## src/rtl/hazard_controller.sv

```systemverilog
`default_nettype none
// +----------------------------------------------------------------------------+
// | Module      : hazard_controller                                            |
// | Description : Load-use / branch / memory-wait sequencer for the 5-stage    |
// |               core. Optional counters under HAZARD_PERF_CNT_EN.            |
// | Revision    : 1.0                                                          |
// +----------------------------------------------------------------------------+
module hazard_controller #(
  parameter int LOAD_STALL_CYCLES = 1,
  parameter int MEM_TIMEOUT       = 15,
  parameter int CNT_WIDTH         = 16
) (
  input  logic       clk,
  input  logic       reset,
  input  logic       IDEX_Mem_Read_i,
  input  logic [4:0] IDEX_Rd_i,
  input  logic [4:0] IFID_Rs1_i,
  input  logic [4:0] IFID_Rs2_i,
  input  logic       Branch_Taken_i,
  input  logic       Mem_Req_i,
  input  logic       Mem_Ready_i,
  output logic       PC_Write_o,
  output logic       IFID_Write_o,
  output logic       IFID_Flush_o,
  output logic       IDEX_Flush_o,
  output logic       Control_Disable_o,
  output logic       Pipe_Freeze_o,
  output logic       Mem_Error_o,
  output logic [1:0] State_o
`ifdef HAZARD_PERF_CNT_EN
  ,
  output logic [CNT_WIDTH-1:0] Stall_Count_o,
  output logic [CNT_WIDTH-1:0] Flush_Count_o
`endif
);

  localparam logic [1:0] c_RUN        = 2'd0;
  localparam logic [1:0] c_LOAD_STALL = 2'd1;
  localparam logic [1:0] c_MEM_WAIT   = 2'd2;

  localparam logic [1:0] c_STALL_INIT = 2'(LOAD_STALL_CYCLES - 1);
  localparam logic [7:0] c_TIMEOUT    = 8'(MEM_TIMEOUT);

  logic [1:0] r_state;
  logic [1:0] r_resume;
  logic [1:0] r_stall_cnt;
  logic [7:0] r_wait_cnt;
  logic       r_mem_error;

  logic       w_hz;
  logic       w_wait;
  logic [1:0] w_eff_state;
  logic [1:0] w_state_nxt;
  logic [1:0] w_resume_nxt;
  logic [1:0] w_stall_cnt_nxt;
  logic [7:0] w_wait_cnt_nxt;
  logic       w_err_set;

  assign w_hz   = IDEX_Mem_Read_i && (IDEX_Rd_i != 5'd0) &&
                  ((IDEX_Rd_i == IFID_Rs1_i) || (IDEX_Rd_i == IFID_Rs2_i));
  assign w_wait = Mem_Req_i && !Mem_Ready_i;

  // On the release cycle of MEM_WAIT the pipeline behaves as the interrupted state.
  assign w_eff_state = (r_state == c_MEM_WAIT) ? r_resume : r_state;

  always_comb begin
    w_state_nxt     = c_RUN;
    w_resume_nxt    = r_resume;
    w_stall_cnt_nxt = r_stall_cnt;
    w_wait_cnt_nxt  = 8'd0;
    if (w_wait) begin
      case (r_state)
        c_RUN, c_LOAD_STALL: begin
          w_state_nxt    = c_MEM_WAIT;
          w_resume_nxt   = r_state;
          w_wait_cnt_nxt = 8'd1;
        end
        c_MEM_WAIT: begin
          w_state_nxt    = c_MEM_WAIT;
          w_wait_cnt_nxt = (r_wait_cnt == 8'hFF) ? r_wait_cnt : (r_wait_cnt + 8'd1);
        end
        default: w_state_nxt = c_RUN;
      endcase
    end else begin
      case (w_eff_state)
        c_RUN: begin
          if (w_hz && !Branch_Taken_i && (LOAD_STALL_CYCLES > 1)) begin
            w_state_nxt     = c_LOAD_STALL;
            w_stall_cnt_nxt = c_STALL_INIT;
          end
        end
        c_LOAD_STALL: begin
          if (r_stall_cnt > 2'd1) begin
            w_state_nxt     = c_LOAD_STALL;
            w_stall_cnt_nxt = r_stall_cnt - 2'd1;
          end else begin
            w_stall_cnt_nxt = 2'd0;
          end
        end
        default: w_state_nxt = c_RUN;
      endcase
    end
  end

  assign w_err_set = (w_state_nxt == c_MEM_WAIT) && (w_wait_cnt_nxt >= c_TIMEOUT);

  always_ff @(posedge clk or negedge reset) begin
    if (!reset) begin
      r_state     <= c_RUN;
      r_resume    <= c_RUN;
      r_stall_cnt <= 2'd0;
      r_wait_cnt  <= 8'd0;
      r_mem_error <= 1'b0;
    end else begin
      r_state     <= w_state_nxt;
      r_resume    <= w_resume_nxt;
      r_stall_cnt <= w_stall_cnt_nxt;
      r_wait_cnt  <= w_wait_cnt_nxt;
      r_mem_error <= r_mem_error || w_err_set;
    end
  end

  always_comb begin
    PC_Write_o        = 1'b1;
    IFID_Write_o      = 1'b1;
    IFID_Flush_o      = 1'b0;
    IDEX_Flush_o      = 1'b0;
    Control_Disable_o = 1'b0;
    Pipe_Freeze_o     = 1'b0;
    if (!reset) begin
      PC_Write_o        = 1'b0;
      IFID_Write_o      = 1'b0;
      Control_Disable_o = 1'b1;
    end else if (w_wait) begin
      PC_Write_o    = 1'b0;
      IFID_Write_o  = 1'b0;
      Pipe_Freeze_o = 1'b1;
    end else if ((w_eff_state == c_RUN) && Branch_Taken_i) begin
      // Branch beats a hazard: the ID instruction is wrong-path anyway.
      IFID_Flush_o      = 1'b1;
      IDEX_Flush_o      = 1'b1;
      Control_Disable_o = 1'b1;
    end else if (((w_eff_state == c_RUN) && w_hz) || (w_eff_state == c_LOAD_STALL)) begin
      PC_Write_o        = 1'b0;
      IFID_Write_o      = 1'b0;
      Control_Disable_o = 1'b1;
    end
  end

  assign Mem_Error_o = r_mem_error;
  assign State_o     = r_state;

`ifdef HAZARD_PERF_CNT_EN
  logic [CNT_WIDTH-1:0] r_stall_count;
  logic [CNT_WIDTH-1:0] r_flush_count;

  always_ff @(posedge clk or negedge reset) begin
    if (!reset) begin
      r_stall_count <= '0;
      r_flush_count <= '0;
    end else begin
      if (!PC_Write_o && (r_stall_count != '1)) begin
        r_stall_count <= r_stall_count + CNT_WIDTH'(1);
      end
      if (IFID_Flush_o && (r_flush_count != '1)) begin
        r_flush_count <= r_flush_count + CNT_WIDTH'(1);
      end
    end
  end

  assign Stall_Count_o = r_stall_count;
  assign Flush_Count_o = r_flush_count;
`endif

endmodule
`default_nettype wire

```

## config.mk

```make
export PLATFORM = ihp-sg13g2
export DESIGN_NAME = hazard_controller
export DESIGN_NICKNAME = d
export VERILOG_FILES = /design/src/rtl/hazard_controller.sv
export SDC_FILE = /design/constraint.sdc
export NUM_CORES = 1
export LEC_CHECK = 0
export BUFFER_PORTS_ARGS = -buffer_cell sg13g2_buf_2
export CAP_MARGIN = 20
export CORE_AREA = 20 20 83 86
export CTS_BUF_LIST = sg13g2_buf_16
export CTS_CLUSTER_SIZE = 6
export DETAILED_ROUTE_END_ITERATION = 10
export DIE_AREA = 0 0 103 106
export PLACE_DENSITY = 0.78
export SYNTH_ARGS = -nofsm -noshare
export SYNTH_HDL_FRONTEND = slang
export SYNTH_SLANG_ARGS = --single-unit
export TNS_END_PERCENT = 10
```

## constraint.sdc

```tcl
create_clock -name clk -period 1.1 [get_ports clk]
set_input_delay 0.055 -clock clk [delete_from_list [all_inputs] [get_ports clk]]
set_output_delay 0.055 -clock clk [all_outputs]
set_load 0.02 [all_outputs]
```

## ihp-sg13g2_excerpts/config.mk

```make
# Excerpt of ihp-sg13g2/config.mk
# A value set with ?= is a default, which the design's own settings replace.
export DONT_USE_CELLS += \
sg13g2_lgcp_1 \
sg13g2_sighold \
sg13g2_slgcp_1 \
sg13g2_dfrbp_2
export IO_PLACER_V ?= Metal2
export IO_PLACER_H ?= Metal3
export CORE_MARGIN ?= 17.5
export PLACE_DENSITY ?= 0.65
export MIN_ROUTING_LAYER    ?= Metal2
export MAX_ROUTING_LAYER    ?= Metal5
```

## ihp-sg13g2_excerpts/tech.lef

```lef
# Excerpt of ihp-sg13g2/lef/sg13g2_tech.lef
LAYER Metal2
  TYPE ROUTING ;
  DIRECTION VERTICAL ;
  PITCH 0.48 ;
  WIDTH 0.20 ;
END Metal2
LAYER Metal3
  TYPE ROUTING ;
  DIRECTION HORIZONTAL ;
  PITCH 0.42 ;
  WIDTH 0.20 ;
END Metal3
LAYER Metal4
  TYPE ROUTING ;
  DIRECTION VERTICAL ;
  PITCH 0.48 ;
  WIDTH 0.20 ;
END Metal4
LAYER Metal5
  TYPE ROUTING ;
  DIRECTION HORIZONTAL ;
  PITCH 0.42 ;
  WIDTH 0.20 ;
END Metal5
# Excerpt of ihp-sg13g2/lef/sg13g2_stdcell.lef
SITE CoreSite
  CLASS CORE ;
  SIZE 0.48 BY 3.78 ;
END CoreSite
```

## ihp-sg13g2_excerpts/setRC.tcl

```tcl
# Excerpt of ihp-sg13g2/setRC.tcl
# Resistance in kohm and capacitance in pF, per um of wire. Final timing uses extracted values instead.
set_layer_rc -layer Metal2 -resistance 2.53519E-03 -capacitance 1.69121E-04
set_layer_rc -layer Metal3 -resistance 1.54329E-03 -capacitance 1.82832E-04
set_layer_rc -layer Metal4 -resistance 6.31424E-04 -capacitance 1.66454E-04
set_layer_rc -layer Metal5 -resistance 6.84051E-04 -capacitance 8.57431E-05
set_wire_rc -signal -resistance 2.07259E-03 -capacitance 1.73072E-04
set_wire_rc -clock -resistance 2.48603E-03 -capacitance 1.44812E-04
```

## ihp-sg13g2_excerpts/cells.lib

```liberty
/* An excerpt, not the whole library; the values are those that the flow read. Cells: for some kinds
   of gate, the type with the most instances after synthesis of run 1. Some cells of the worst setup
   path after layout of run 1 are included. Some of that path's arcs have their delay table, in
   full. Everything else is left out. */
/* ihp-sg13g2/lib/sg13g2_stdcell_typ_1p20V_25C.lib */
library (sg13g2_stdcell_typ_1p20V_25C) {
  delay_model : table_lookup;
  capacitive_load_unit (1,pf);
  leakage_power_unit : "1pW";
  time_unit : "1ns";
  voltage_unit : "1V";
  input_threshold_pct_fall : 50;
  input_threshold_pct_rise : 50;
  nom_temperature : 25;
  nom_voltage : 1.2;
  output_threshold_pct_fall : 50;
  output_threshold_pct_rise : 50;
  slew_lower_threshold_pct_fall : 20;
  slew_lower_threshold_pct_rise : 20;
  slew_upper_threshold_pct_fall : 80;
  slew_upper_threshold_pct_rise : 80;
  operating_conditions (sg13g2_stdcell_typ_1p20V_25C) {
    process : 1;
    temperature : 25;
    voltage : 1.2;
  }
  lu_table_template (TIMING_DELAY_7x7ds1) {
    variable_1 : input_net_transition;
    variable_2 : total_output_net_capacitance;
  }
  cell (sg13g2_a21oi_1) {
    area : 9.072;
    pin (Y) {
      direction : "output";
      function : "!((A1*A2)+B1)";
      timing () {
        related_pin : "A1";
        timing_sense : negative_unate;
        timing_type : combinational;
        cell_rise (TIMING_DELAY_7x7ds1) {
          index_1 ("0.0186, 0.0966, 0.174, 0.3294, 0.6408, 1.263, 2.5074");
          index_2 ("0.001, 0.0234, 0.039, 0.0648, 0.108, 0.18, 0.3");
          values ( \
            "0.0469102, 0.178703, 0.268736, 0.417645, 0.666346, 1.08112, 1.77306", \
            "0.0726478, 0.211162, 0.301619, 0.450773, 0.700058, 1.11469, 1.80719", \
            "0.0867366, 0.238452, 0.33006, 0.479457, 0.728737, 1.14493, 1.8359", \
            "0.104241, 0.286579, 0.384197, 0.536899, 0.787412, 1.20277, 1.8944", \
            "0.123357, 0.362764, 0.476565, 0.644055, 0.90416, 1.32262, 2.015", \
            "0.142695, 0.469674, 0.613915, 0.814119, 1.10644, 1.5496, 2.25152", \
            "0.167298, 0.610371, 0.806202, 1.06678, 1.42268, 1.93598, 2.69387" \
          );
        }
      }
    }
    pin (A1) {
      direction : "input";
      capacitance : 0.00301392;
    }
    pin (A2) {
      direction : "input";
      capacitance : 0.00304949;
    }
    pin (B1) {
      direction : "input";
      capacitance : 0.00287829;
    }
  }
  cell (sg13g2_and4_1) {
    area : 14.5152;
    pin (X) {
      direction : "output";
      function : "(A*B*C*D)";
      timing () {
        related_pin : "D";
        timing_sense : positive_unate;
        timing_type : combinational;
        cell_rise (TIMING_DELAY_7x7ds1) {
          index_1 ("0.0186, 0.0966, 0.174, 0.3294, 0.6408, 1.263, 2.5074");
          index_2 ("0.001, 0.0234, 0.039, 0.0648, 0.108, 0.18, 0.3");
          values ( \
            "0.139669, 0.222515, 0.268042, 0.340424, 0.460277, 0.659686, 0.992166", \
            "0.167619, 0.250848, 0.296248, 0.368772, 0.488779, 0.688332, 1.02136", \
            "0.188147, 0.272422, 0.317811, 0.390374, 0.51056, 0.710065, 1.04319", \
            "0.219707, 0.306693, 0.352879, 0.425586, 0.545731, 0.74549, 1.07782", \
            "0.266848, 0.358678, 0.406037, 0.478739, 0.599117, 0.799065, 1.13135", \
            "0.328531, 0.433812, 0.482444, 0.556144, 0.67682, 0.876498, 1.209", \
            "0.406744, 0.535035, 0.590055, 0.667628, 0.790693, 0.991839, 1.32368" \
          );
        }
      }
    }
    pin (A) {
      direction : "input";
      capacitance : 0.00236977;
    }
    pin (B) {
      direction : "input";
      capacitance : 0.00249579;
    }
    pin (C) {
      direction : "input";
      capacitance : 0.00249119;
    }
    pin (D) {
      direction : "input";
      capacitance : 0.00249915;
    }
  }
  cell (sg13g2_buf_2) {
    area : 9.072;
    pin (X) {
      direction : "output";
      function : "A";
      timing () {
        related_pin : "A";
        timing_sense : positive_unate;
        timing_type : combinational;
        cell_fall (TIMING_DELAY_7x7ds1) {
          index_1 ("0.0186, 0.0966, 0.174, 0.3294, 0.6408, 1.263, 2.5074");
          index_2 ("0.001, 0.0468, 0.078, 0.1296, 0.216, 0.36, 0.6");
          values ( \
            "0.0610477, 0.122568, 0.157706, 0.215185, 0.311077, 0.470558, 0.736255", \
            "0.0973287, 0.160149, 0.195372, 0.252816, 0.348678, 0.508213, 0.773823", \
            "0.121182, 0.185907, 0.221283, 0.278717, 0.374545, 0.533945, 0.799671", \
            "0.154834, 0.224317, 0.259635, 0.317004, 0.4127, 0.572011, 0.837483", \
            "0.200369, 0.278554, 0.314848, 0.371552, 0.466412, 0.625818, 0.890958", \
            "0.25536, 0.348347, 0.386094, 0.442896, 0.537948, 0.696205, 0.961124", \
            "0.323575, 0.436744, 0.478766, 0.539276, 0.635419, 0.794093, 1.05872" \
          );
        }
      }
    }
    pin (A) {
      direction : "input";
      capacitance : 0.00261926;
    }
  }
  cell (sg13g2_dfrbpq_1) {
    area : 48.9888;
    cell_leakage_power : 510.516;
    pin (Q) {
      direction : "output";
      function : "IQ";
    }
    pin (CLK) {
      direction : "input";
      capacitance : 0.00276968;
    }
    pin (D) {
      direction : "input";
      capacitance : 0.00141962;
    }
    pin (RESET_B) {
      direction : "input";
      capacitance : 0.00508666;
    }
    ff (IQ,IQN) {
      clear : "RESET_B'";
      clocked_on : "CLK";
      next_state : "D";
    }
  }
  cell (sg13g2_nor2_1) {
    area : 7.2576;
    cell_leakage_power : 82.9235;
    pin (Y) {
      direction : "output";
      function : "!(A+B)";
    }
    pin (A) {
      direction : "input";
      capacitance : 0.00304068;
    }
    pin (B) {
      direction : "input";
      capacitance : 0.00291906;
    }
  }
  cell (sg13g2_xor2_1) {
    area : 14.5152;
    cell_leakage_power : 184.817;
    pin (X) {
      direction : "output";
      function : "(A^B)";
    }
    pin (A) {
      direction : "input";
      capacitance : 0.00574527;
    }
    pin (B) {
      direction : "input";
      capacitance : 0.00513561;
    }
  }
}
```

; ---- Word-level counts from Yosys, hierarchy flattened
; Index checks and enable logic that the tools add are counted.
[word_totals]
out_inout_bits = 9
elab_cells = 56
input_bits = 21
ff_bits = 15
[op_classes]
bitwise_logic = 1
reduce_logical = 17
add_sub_neg = 2
muxes = 22
eq_ne = 7
magnitude_cmp = 2
[op_table]
columns = cell, n
row1 = $mux 8, 2
row2 = $pmux 8 s2, 1
row3 = $mux 1, 15
row4 = $eq 5x5->1, 2
row5 = $add 8x1->8 const B, 1
row6 = $eq 8x8->1 const B, 1
row7 = $ge 8x4->1 const B, 1
row8 = $mux 2, 4
row9 = $logic_and 1x1->1, 6
row10 = $reduce_bool 5->1, 1
row11 = $eq 2x1->1 const B, 2
row12 = $eq 2x2->1 const B, 2
row13 = $logic_not 2->1, 2
row14 = $reduce_and 2->1, 2
row15 = $logic_or 1x1->1, 3
row16 = $reduce_or 3->1, 1
row17 = $gt 2x1->1 const B, 1
row18 = $reduce_or 2->1, 1
row19 = $sub 2x1->2 const B, 1
row20 = $logic_not 1->1, 1
row21 = $not 1->1, 1

; ---- Longest topological paths before layout
; Gate-level depths: netlist of run 1.
[logic_depth]
ltp_word = 9
mapped_depth = 6

; ---- Worst setup path before layout of run 1
; No wires, ideal clock.
[synth_timing]
path_type = reg-to-reg
from = register r_wait_cnt[1]
to = register r_wait_cnt[0]
synth_period_minus_slack_ns = 1.038
path_slack_ns = 0.062
path_stages_with_launch = 6
arrival_ns = 0.899
cell_sequence = dfrbpq_1 -> and4_1 -> and2_2 -> and2_2 -> nand3_1 -> a221oi_1
[synth_between]
elab_chain_len = 4
[synth_rtl]
columns = element, line
row1 = start: declaration, 47  ; logic [7:0] r_wait_cnt;
row2 = start signal: assignment, 118  ; r_wait_cnt <= w_wait_cnt_nxt;
row3 = $eq 8x8->1, 80  ; w_wait_cnt_nxt = (r_wait_cnt == 8'hFF) ? r_wait_cnt : (r_wait_cnt + 8'd1);
row4 = $mux 8, 80
row5 = $pmux 8 s2, 72  ; case (r_state)
row6 = $mux 8, 71  ; if (w_wait) begin
row7 = named net w_wait_cnt_nxt[0], 56  ; logic [7:0] w_wait_cnt_nxt;
; The timed path passes the listed nets, and every way through them passes these cells.
; A chain may end at the register's enable or synchronous reset.

; ---- Worst setup path after layout of run 1
[layout_timing]
from = register r_wait_cnt[1]
to = register r_wait_cnt[1]
[layout_between]
elab_chain_len = 4
elab_cells_between_ends = 5
classes_between = add/sub (1) / eq/ne (1) / mux (3)
[layout_rtl]
columns = element, line
row1 = $add 8x1->8 / $eq 8x8->1 (equally long branches), 80
row2 = $mux 8 *, 80
row3 = $pmux 8 s2 *, 72
row4 = $mux 8 *, 71
row5 = named net w_wait_cnt_nxt[1], 56
; The timed path passes the listed nets; every way through them passes the cells marked *.

; ---- Cells and area after synthesis of run 1, for the excerpt's cell types
[synth_cell_usage]
columns = lib_cell, n, total_area_um2
row1 = dfrbpq_1, 15, 734.8
row2 = xor2_1, 11, 159.7
row3 = nor2_1, 9, 65.3
row4 = a21oi_1, 7, 63.5
row5 = and4_1, 1, 14.5
row6 = types not in the excerpt (19), 52, 517.0
row7 = total, 95, 1554.9

; ---- Cell delays on the worst setup path of the routed design of run 1
; With extracted wires. A load is pins plus wire; the timer also models wire resistance, so a delay can differ from the table's value at that load.
[layout_path_start]
path_type = reg-to-reg
launch_clk_at_ns = 0.1297
[layout_arcs]
columns = lib_cell, pins, edge_in_out, wire_delay_in_ns, in_slew_ns, output_load_pF, cell_delay_ns, out_arrival_ns
row1 = dfrbpq_1, CLK->Q, rise->rise, 0.0000, 0.0183, 0.0064, 0.1719, 0.3016
row2 = and4_1, D->X, rise->rise, 0.0000, 0.0365, 0.0100, 0.1792, 0.4809
row3 = and2_2, B->X, rise->rise, 0.0001, 0.0634, 0.0126, 0.1256, 0.6065
row4 = and2_2, B->X, rise->rise, 0.0001, 0.0440, 0.0159, 0.1226, 0.7292
row5 = nand3_1, C->Y, rise->fall, 0.0002, 0.0499, 0.0112, 0.1300, 0.8595
row6 = buf_2, A->X, fall->fall, 0.0001, 0.1214, 0.0161, 0.1258, 0.9854
row7 = a21oi_1, A1->Y, fall->rise, 0.0002, 0.0394, 0.0028, 0.0646, 1.0502
[layout_path_end]
arrival_ns = 1.0502
t_required_ns = 1.1037
path_slack_ns = 0.0535

==> impl_metrics.env, run 1 <==
export IMPL_finalNetCount=158
export IMPL_end_kind="flop"
export IMPL_vdd_drop_max_mv=2.305
export IMPL_grt_ovfl_total=0
export IMPL_metal4_length_um=64
export IMPL_cp_data_required_time_ps=1100
export IMPL_p_per_area_nw_per_um2=816.8
export IMPL_p_leak_nw=118.4
export IMPL_ant_nets=0
export IMPL_syn_nets=116
export IMPL_synthTopCellsByArea="dfrbpq_1, xor2_1, nor2_1"
export IMPL_die_h_um=106
export IMPL_setup_viol=0
export IMPL_metal2_length_um=1648
export IMPL_coreArea_um2=3774
export IMPL_io_buffers=29
export IMPL_boundaryPins=30
export IMPL_drv_slew=0
export IMPL_syn_inst=95
export IMPL_ys_seq_area_share_pct=47.26
export IMPL_syn2layout_area_growth_pct=35.36
export IMPL_cts_tree="built"
export IMPL_cts_sink_count=15
export IMPL_wl_per_cell_um=23.69
export IMPL_synth_cell_types=24
export IMPL_yosysTopAreaCellShare_pct=47.26
export IMPL_clk_path_buf_depth=2
export IMPL_detail_route_first_pass_iterations=4
export IMPL_htree_levels=2
export IMPL_fillers=208
export IMPL_reg2regPathDepth=6
export IMPL_syn_area_per_cell_um2=16.37
export IMPL_synth_seq_cells=15
export IMPL_clk_latency_ps=130
export IMPL_synth_most_common_cell="dfrbpq_1"
export IMPL_tapCellCount=0
export IMPL_period_share_pct=95.13
export IMPL_synth_area_um2=1555
export IMPL_hold_class="in2async"
export IMPL_fp_dieW_um=103
export IMPL_post_place_cells=130
export IMPL_fin_crit_ps=1046
export IMPL_antenna_found_initial=0
export IMPL_wl_metal3_um=1509
export IMPL_cts_clk_slew_worst_paths_ps=20
export IMPL_rsz0062_at_grt="no"
export IMPL_ctsResizeCount=0
export IMPL_grt_start_max_net_pins=9
export IMPL_ys_warn_count=1
export IMPL_grt_use_total_pct=4.402
export IMPL_drv_fanout=0
export IMPL_cp_max_fo=3
export IMPL_synth_top_flop_cell="dfrbpq_1"
export IMPL_startpoint_type="flop"
export IMPL_fmax_mhz=955.6
export IMPL_worstReg2RegEnd="r_wait_cnt[1]"
export IMPL_grt_pass1_vias=793
export IMPL_rrSetupSlack_ps=50
export IMPL_top_layer="Metal4"
export IMPL_tightest_slew_ps=218.7
export IMPL_clock_skew_ps=1.827
export IMPL_n_antenna_cell=0
export IMPL_via_count=735
export IMPL_dieArea_um2=10920
export IMPL_drv_cap=0
export IMPL_std_cell_rows=16
export IMPL_drc=0
export IMPL_hold_viol_final=0
export IMPL_drtIter0Drc=45
export IMPL_drt_wl_total_um=3222
export IMPL_status="completed"
export IMPL_grt_pass1_wl_um=5018
export IMPL_critPathKind="reg2reg"
export IMPL_cts_setup_buffers=0
export IMPL_cts_hold_buffers=0
export IMPL_gp_congestion=0.6002
export IMPL_vias_per_cell=5.404
export IMPL_critPathArrivalTime_ps=1050
export IMPL_synthTopCellsByCount="dfrbpq_1, xor2_1, nor2_1"
export IMPL_tns_ps=0
export IMPL_slew_headroom_pct=91.28
export IMPL_initial_core_util_pct=41.20
export IMPL_hpwl_um=2681
export IMPL_clockRootBuffer="buf_16"
export IMPL_regToRegStartpoint="r_wait_cnt[1]"
export IMPL_synth_top_area_cell="dfrbpq_1"
export IMPL_cts_buffers=5
export IMPL_cp_startpoint="r_wait_cnt[1]"
export IMPL_layout_drive_gt1_share_pct=30.15
export IMPL_layoutNonFillerInstCount=136
export IMPL_crit_end="r_wait_cnt[1]"
## where the power goes
part,total (mW),internal [mW],switching (mW)
clock,0.854,0.662,0.191
sequential,0.754,0.750,0.00431
combinational,0.112,0.0543,0.0574
## sequential cells by signal, summed over array words and instances, names as in the netlist
signal,cells
Mem_Error_o,1
State_o,2
r_resume,2
r_stall_cnt,2
r_wait_cnt,8
## cell type report
type / instances / area, um^2 / share of cell area, %
Inverter: 4 / 21.77 / 1.034
Sequential cell: 15 / 738.5 / 35.09
Clock buffer: 5 / 226.8 / 10.78
Multi-Input combinational cell: 72 / 774.7 / 36.81
Timing Repair Buffer: 39 / 337.5 / 16.03
Clock inverter: 1 / 5.443 / 0.2586
## worst max-delay path, stage by stage, from the launching register on
cell and delay (ps):
dfrbpq_1 170, and4_1 180, and2_2 130, and2_2 120
nand3_1 130, buf_2 130, a21oi_1 60
## logic make-up (layout without fill, tap and decap cells)
group / after synthesis / count (layout) / synth area share, %
simple gates: 39 / 39 / 22.75
buf+inv: 8 / 49 / 3.267
mux: 3 / 3 / 3.617
flops: 15 / 15 / 47.26
compound gates: 17 / 17 / 10.96
xor+xnor: 13 / 13 / 12.14
## per-layer routing
| metal | GRT usage [%] | vias to the layer above |
|---|---|---|
| Metal1 | - | 418 |
| Metal3 | 7.176 | 13 |
| Metal2 | 10.99 | 304 |
| Metal5 | 0 | - |
| Metal4 | 0 | 0 |
## per-stage QoR
stage	utilization, %	worst slack [ps]	hold WS, ps	power, mW	area, um^2
final	55.77	53.52	135.9	1.719	2105
after global routing	55.77	1.876	134.2	1.767	2105
after CTS	55.48	40.45	135.9	1.727	2094
after detailed placement	49.33	54.37	273.0	0.8688	1862
after global placement	49.33	93.89	262.1	0.8638	1862
after floorplan	-	61.54	152.0	0.8108	1555
## worst min-delay path by stage
stage | slack (ps) | cells past startpoint | startpoint | to
after CTS | 140 | 1 | reset | r_wait_cnt[5]
after global placement | 260 | 2 | r_stall_cnt[1] | r_stall_cnt[1]
after floorplan | 150 | 0 | reset | Mem_Error_o
after detailed placement | 270 | 1 | reset | r_wait_cnt[6]
after global routing | 130 | 1 | reset | r_wait_cnt[5]
final | 140 | 1 | reset | r_wait_cnt[5]
## cells in the final DEF (no fill, tap or decap), drive strengths merged
cell type | Yosys | layout
nand3b | 2 | 2
nand2 | 2 | 2
nand2b | 3 | 3
buf | 4 | 44
and2 | 5 | 5
mux2 | 3 | 3
xor2 | 11 | 11
a21o | 2 | 2
inv | 4 | 5
a221oi | 1 | 1
a21oi | 7 | 7
or2 | 2 | 2
nor4 | 2 | 2
nand3 | 6 | 6
and4 | 1 | 1
a22oi | 2 | 2
nor2b | 3 | 3
o21ai | 5 | 5
xnor2 | 2 | 2
nor2 | 9 | 9
nor3 | 4 | 4
dfrbpq | 15 | 15
Power figures use the tool's default switching activity.
==> inputs of run 2 (changes only) <==
REMOVE_ABC_BUFFERS = 1   (was not set)
SKIP_CTS_REPAIR_TIMING = 1   (was not set)
==> impl_metrics.env, run 2 (synthesis results as in run 1) <==
export IMPL_clockRootBuffer="buf_16"
export IMPL_status="completed"
export IMPL_cp_max_fo=4
export IMPL_cp_data_required_time_ps=1100
export IMPL_hold_viol_final=0
export IMPL_p_per_area_nw_per_um2=819.4
export IMPL_critPathKind="reg2reg"
export IMPL_final_common_cell="buf_2"
export IMPL_busiest_layer="Metal2"
export IMPL_hp_start="Mem_Req_i"
export IMPL_reg2regPathDepth=6
export IMPL_worstReg2RegEnd="r_wait_cnt[1]"
export IMPL_drv_slew=0
export IMPL_vdd_drop_max_mv=3.704
export IMPL_grt_start_max_net_pins=9
export IMPL_syn2layout_area_growth_pct=36.17
export IMPL_largest_register_ffs=8
export IMPL_initial_core_util_pct=41.20
export IMPL_top_register="r_wait_cnt"
export IMPL_cts_sink_count=15
export IMPL_n_antenna_cell=0
export IMPL_antenna_found_initial=0
export IMPL_grt_use_total_pct=4.797
export IMPL_cts_clk_slew_worst_paths_ps=20
export IMPL_startpoint_type="flop"
export IMPL_grt_pass1_wl_um=5385
export IMPL_io_buffers=29
export IMPL_holdPathEnd="State_o[1]"
export IMPL_use_metal4_pct=0
export IMPL_slew_headroom_pct=91.35
export IMPL_register_area_um2=742.1
export IMPL_tightest_slew_ps=216.9
export IMPL_detail_route_first_pass_iterations=4
export IMPL_finalNetCount=160
export IMPL_fin_crit_ps=1035
export IMPL_layoutNonFillerInstCount=138
export IMPL_regToRegStartpoint="r_wait_cnt[1]"
export IMPL_grt_pass1_vias=804
export IMPL_rrSetupSlack_ps=60
export IMPL_cts_tree="built"
export IMPL_gp_congestion=0.5934
export IMPL_hold_class="in2reg"
export IMPL_cts_buffers=5
export IMPL_clock_skew_ps=1.115
export IMPL_layout_drive_gt1_share_pct=30.43
export IMPL_ant_nets=0
export IMPL_std_cell_rows=16
export IMPL_clk_latency_ps=130
export IMPL_clk_path_buf_depth=2
export IMPL_htree_levels=2
export IMPL_fin_area_um2=2117
export IMPL_p_total_mw=1.735
export IMPL_holdPathStages=3
export IMPL_vias_per_cell=5.659
export IMPL_dpl_worst_slack_ps=46.92
export IMPL_setup_ws_ps=64.79
export IMPL_grt_use_metal3_pct=7.275
export IMPL_via_count=781
export IMPL_final_cell_mix="buf_2, dfrbpq_1, xor2_1, buf_1, nor2_1"
export IMPL_fp_dieW_um=103
export IMPL_setup_viol=0
export IMPL_period_share_pct=94.11
export IMPL_boundaryPins=30
export IMPL_post_place_cells=128
export IMPL_end_kind="flop"
export IMPL_p_leak_nw=117.1
export IMPL_multi_input_area_um2=769.3
export IMPL_wl_per_cell_um=25.71
export IMPL_metal2_usage_pct=12.74
export IMPL_critPathArrivalTime_ps=1040
export IMPL_drc=0
export IMPL_dieArea_um2=10920
export IMPL_placed_area_um2=1847
export IMPL_drtIter0Drc=58
export IMPL_drt_wl_total_um=3548
export IMPL_die_h_um=106
export IMPL_fmax_mhz=966.0
export IMPL_drv_cap=0
export IMPL_tapCellCount=0
export IMPL_hpwl_um=2886
export IMPL_drv_fanout=0
export IMPL_fillers=209
export IMPL_grt_ovfl_total=0
export IMPL_coreArea_um2=3774
-- run 2: worst max-delay path, cell delays in order, from the launching register on --
cell and delay (ps):
dfrbpq_1 180, and4_1 170, and2_2 120, and2_2 120, nand3_1 110, buf_2 120
a21oi_1 80
-- run 2: final cells by class --
cell class / instances / area share [%]
multi-input combinational: 72 / 36.33
sequential: 15 / 35.05
timing repair buffer: 41 / 16.62
clock buffer: 5 / 10.71
inverter: 4 / 1.028
clock inverter: 1 / 0.2571
-- run 2: through the flow --
step	setup TNS [ps]	hold slack (ps)	util, %
finish	0	195.8	56.11
global route	-0.6258	211.2	56.11
floorplan	0	152.0	-
global placement	0	263.6	48.94
detailed placement	0	275.2	48.94
CTS	0	196.2	55.10
-- run 2: layer usage --
metal   wire length, um  part of all wire (%)
Metal5                0                     0
Metal2             1779                    50
Metal3             1716                    48
Metal4               52                   1.5
-- run 2: how the worst max path moves through the flow --
| stage | start | end | slack, ps | cells after the start |
|---|---|---|---|---|
| 2_1_floorplan | r_wait_cnt[1] | r_wait_cnt[0] | 60 | 5 |
| 3_3_place_gp | r_wait_cnt[2] | r_wait_cnt[4] | 90 | 6 |
| 3_5_place_dp | r_wait_cnt[2] | r_wait_cnt[1] | 50 | 6 |
| 4_1_cts | r_wait_cnt[2] | r_wait_cnt[1] | 40 | 6 |
| 5_1_grt | r_wait_cnt[1] | r_wait_cnt[1] | -0.6 | 6 |
| 6_report | r_wait_cnt[1] | r_wait_cnt[1] | 60 | 6 |
-- run 2: power by group --
group          switching [mW]  total [mW]  internal, mW
registers             0.00385       0.754         0.750
logic                  0.0598       0.116        0.0557
clock network           0.203       0.866         0.662
==> inputs of run 3 (changes only) <==
BUFFER_PORTS_ARGS = -buffer_cell sg13g2_buf_4   (was -buffer_cell sg13g2_buf_2)
SLEW_MARGIN = 20   (was not set)
==> impl_metrics.env, run 3 (synthesis results as in run 1) <==
export IMPL_pwr_share_seq_pct=43.1
export IMPL_hold_viol_final=0
export IMPL_p_sw_share_pct=14.91
export IMPL_p_leak_nw=114.0
export IMPL_tns_ps=0
export IMPL_drt_wl_total_um=3447
export IMPL_crit_top_cell="and2_2"
export IMPL_via_count=780
export IMPL_setup_viol=0
export IMPL_end_kind="flop"
export IMPL_fmax_mhz=943.8
export IMPL_clk_latency_ps=130
export IMPL_ant_nets=0
export IMPL_n_antenna_cell=0
export IMPL_top_register="r_wait_cnt"
export IMPL_p_per_area_nw_per_um2=779.3
export IMPL_crit_family="simple AND/OR/NAND/NOR gates"
export IMPL_internal_power_mw=1.487
export IMPL_startpoint_type="flop"
export IMPL_clk_path_buf_depth=2
export IMPL_cpPeakStageDelay_ps=190
export IMPL_drv_fanout=0
export IMPL_detail_route_first_pass_iterations=4
export IMPL_htree_levels=2
export IMPL_final_common_cell="buf_4"
export IMPL_syn2layout_area_growth_pct=44.22
export IMPL_slew_headroom_pct=90.91
export IMPL_cp_data_required_time_ps=1100
export IMPL_final_cell_mix="buf_4, dfrbpq_1, xor2_1"
export IMPL_drc=0
export IMPL_tightest_slew_ps=228.0
export IMPL_cp_depth=6
export IMPL_p_comb_share_pct=7.6
export IMPL_vdd_drop_max_mv=2.523
export IMPL_wl_per_cell_um=25.72
export IMPL_cp_num_buf_inv=1
export IMPL_cp_max_fo=4
export IMPL_coreArea_um2=3774
export IMPL_io_buffers=29
export IMPL_cts_buffers=5
export IMPL_gp_congestion=0.5910
export IMPL_power_switching_uw=260.6
export IMPL_drv_cap=0
export IMPL_fin_crit_ps=1060
export IMPL_hold_class="in2async"
export IMPL_grt_pass1_vias=864
export IMPL_layout_drive_gt1_share_pct=29.85
export IMPL_fin_util_pct=59.42
export IMPL_clockPowerShare_pct=49.3
export IMPL_fp_dieW_um=103
export IMPL_cts_clk_slew_worst_paths_ps=20
export IMPL_std_cell_rows=16
export IMPL_largest_register_ffs=8
export IMPL_cts_tree="built"
export IMPL_critPathArrivalTime_ps=1060
export IMPL_multi_input_area_um2=769.3
export IMPL_grt_ovfl_total=0
export IMPL_tapCellCount=0
export IMPL_dieArea_um2=10920
export IMPL_reg2regPathDepth=6
export IMPL_boundaryPins=30
export IMPL_fillers=198
export IMPL_register_area_um2=738.5
export IMPL_antenna_found_initial=0
export IMPL_slowest_stage="dfrbpq_2"
export IMPL_cts_sink_count=15
export IMPL_grt_use_total_pct=4.711
export IMPL_status="completed"
export IMPL_drv_slew=0
export IMPL_clock_skew_ps=2.116
export IMPL_hpwl_um=2880
export IMPL_grt_start_max_net_pins=9
export IMPL_grt_pass1_wl_um=5544
export IMPL_vias_per_cell=5.821
export IMPL_rsz0062_at_grt="no"
export IMPL_finalNetCount=156
export IMPL_crit_chain="and4_1 -> and2_2 -> and2_2 -> nand3_1 -> buf_2 -> a21oi_1"
export IMPL_drtIter0Drc=51
export IMPL_clockRootBuffer="buf_16"
export IMPL_initial_core_util_pct=41.20
export IMPL_period_share_pct=96.33
export IMPL_critPathKind="reg2reg"
export IMPL_die_h_um=106
==> run 3: cell types whose count changed in the layout (fill, tap and decap cells not counted), sizes merged <==
| cell | previous run | this run |
|---|---|---|
| buf | 46 | 42 |
==> run 3: per-layer routing <==
metal | up-vias | global-route usage (%) | share of wire, % | wire [um]
Metal1 | 418 | - | - | -
Metal2 | 351 | 11.91 | 49 | 1700
Metal3 | 11 | 7.571 | 49 | 1675
Metal4 | 0 | 0 | 2.1 | 71
Metal5 | - | 0 | 0 | 0
==> run 3: per-stage QoR <==
stage	worst slack (ps)	power [mW]	hold slack [ps]	cells	cell area, um^2
after floorplan	61.54	0.8081	152.0	91	1526
after global placement	100.2	0.8871	245.1	128	2005
after detailed placement	23.24	0.8913	246.3	128	2005
after CTS	11.92	1.755	110.4	134	2237
after global routing	0.02265	1.789	111.4	134	2243
final	40.42	1.748	112.2	134	2243
==> run 3: power by group through the flow <==
stage               registers, mW  logic [mW]  clock network [mW]
finish                      0.753       0.133               0.861
global route                0.754       0.144               0.892
CTS                         0.753       0.134               0.868
detailed placement          0.758       0.134                   0
global placement            0.757       0.130                   0
floorplan                   0.760      0.0485                   0
==> run 3: area by class of cell <==
type | instances | share of cell area (%)
Multi-Input combinational cell | 72 | 34.30
Sequential cell | 15 | 32.93
Timing Repair Buffer | 37 | 21.44
Clock buffer | 5 | 10.11
Inverter | 4 | 0.9709
Clock inverter | 1 | 0.2427
==> run 3: worst paths after layout <==
kind / start / slack [ps] / end
min: reset / 110 / r_wait_cnt[5]
min in group clk: Mem_Req_i / 180 / State_o[1]
max: r_wait_cnt[3] / 40 / r_wait_cnt[3]
max in group asynchronous: reset / 700 / r_wait_cnt[7]
max reg2reg: r_wait_cnt[3] / 40 / r_wait_cnt[3]
min reg2reg: r_stall_cnt[1] / 270 / r_stall_cnt[1]
==> run 3: worst reg2reg max path: stages, from the launching register on <==
cell and delay, ps:
dfrbpq_2 190, and4_1 170, and2_2 120, and2_2 130, nand3_1 120, buf_2 120, a21oi_1 70
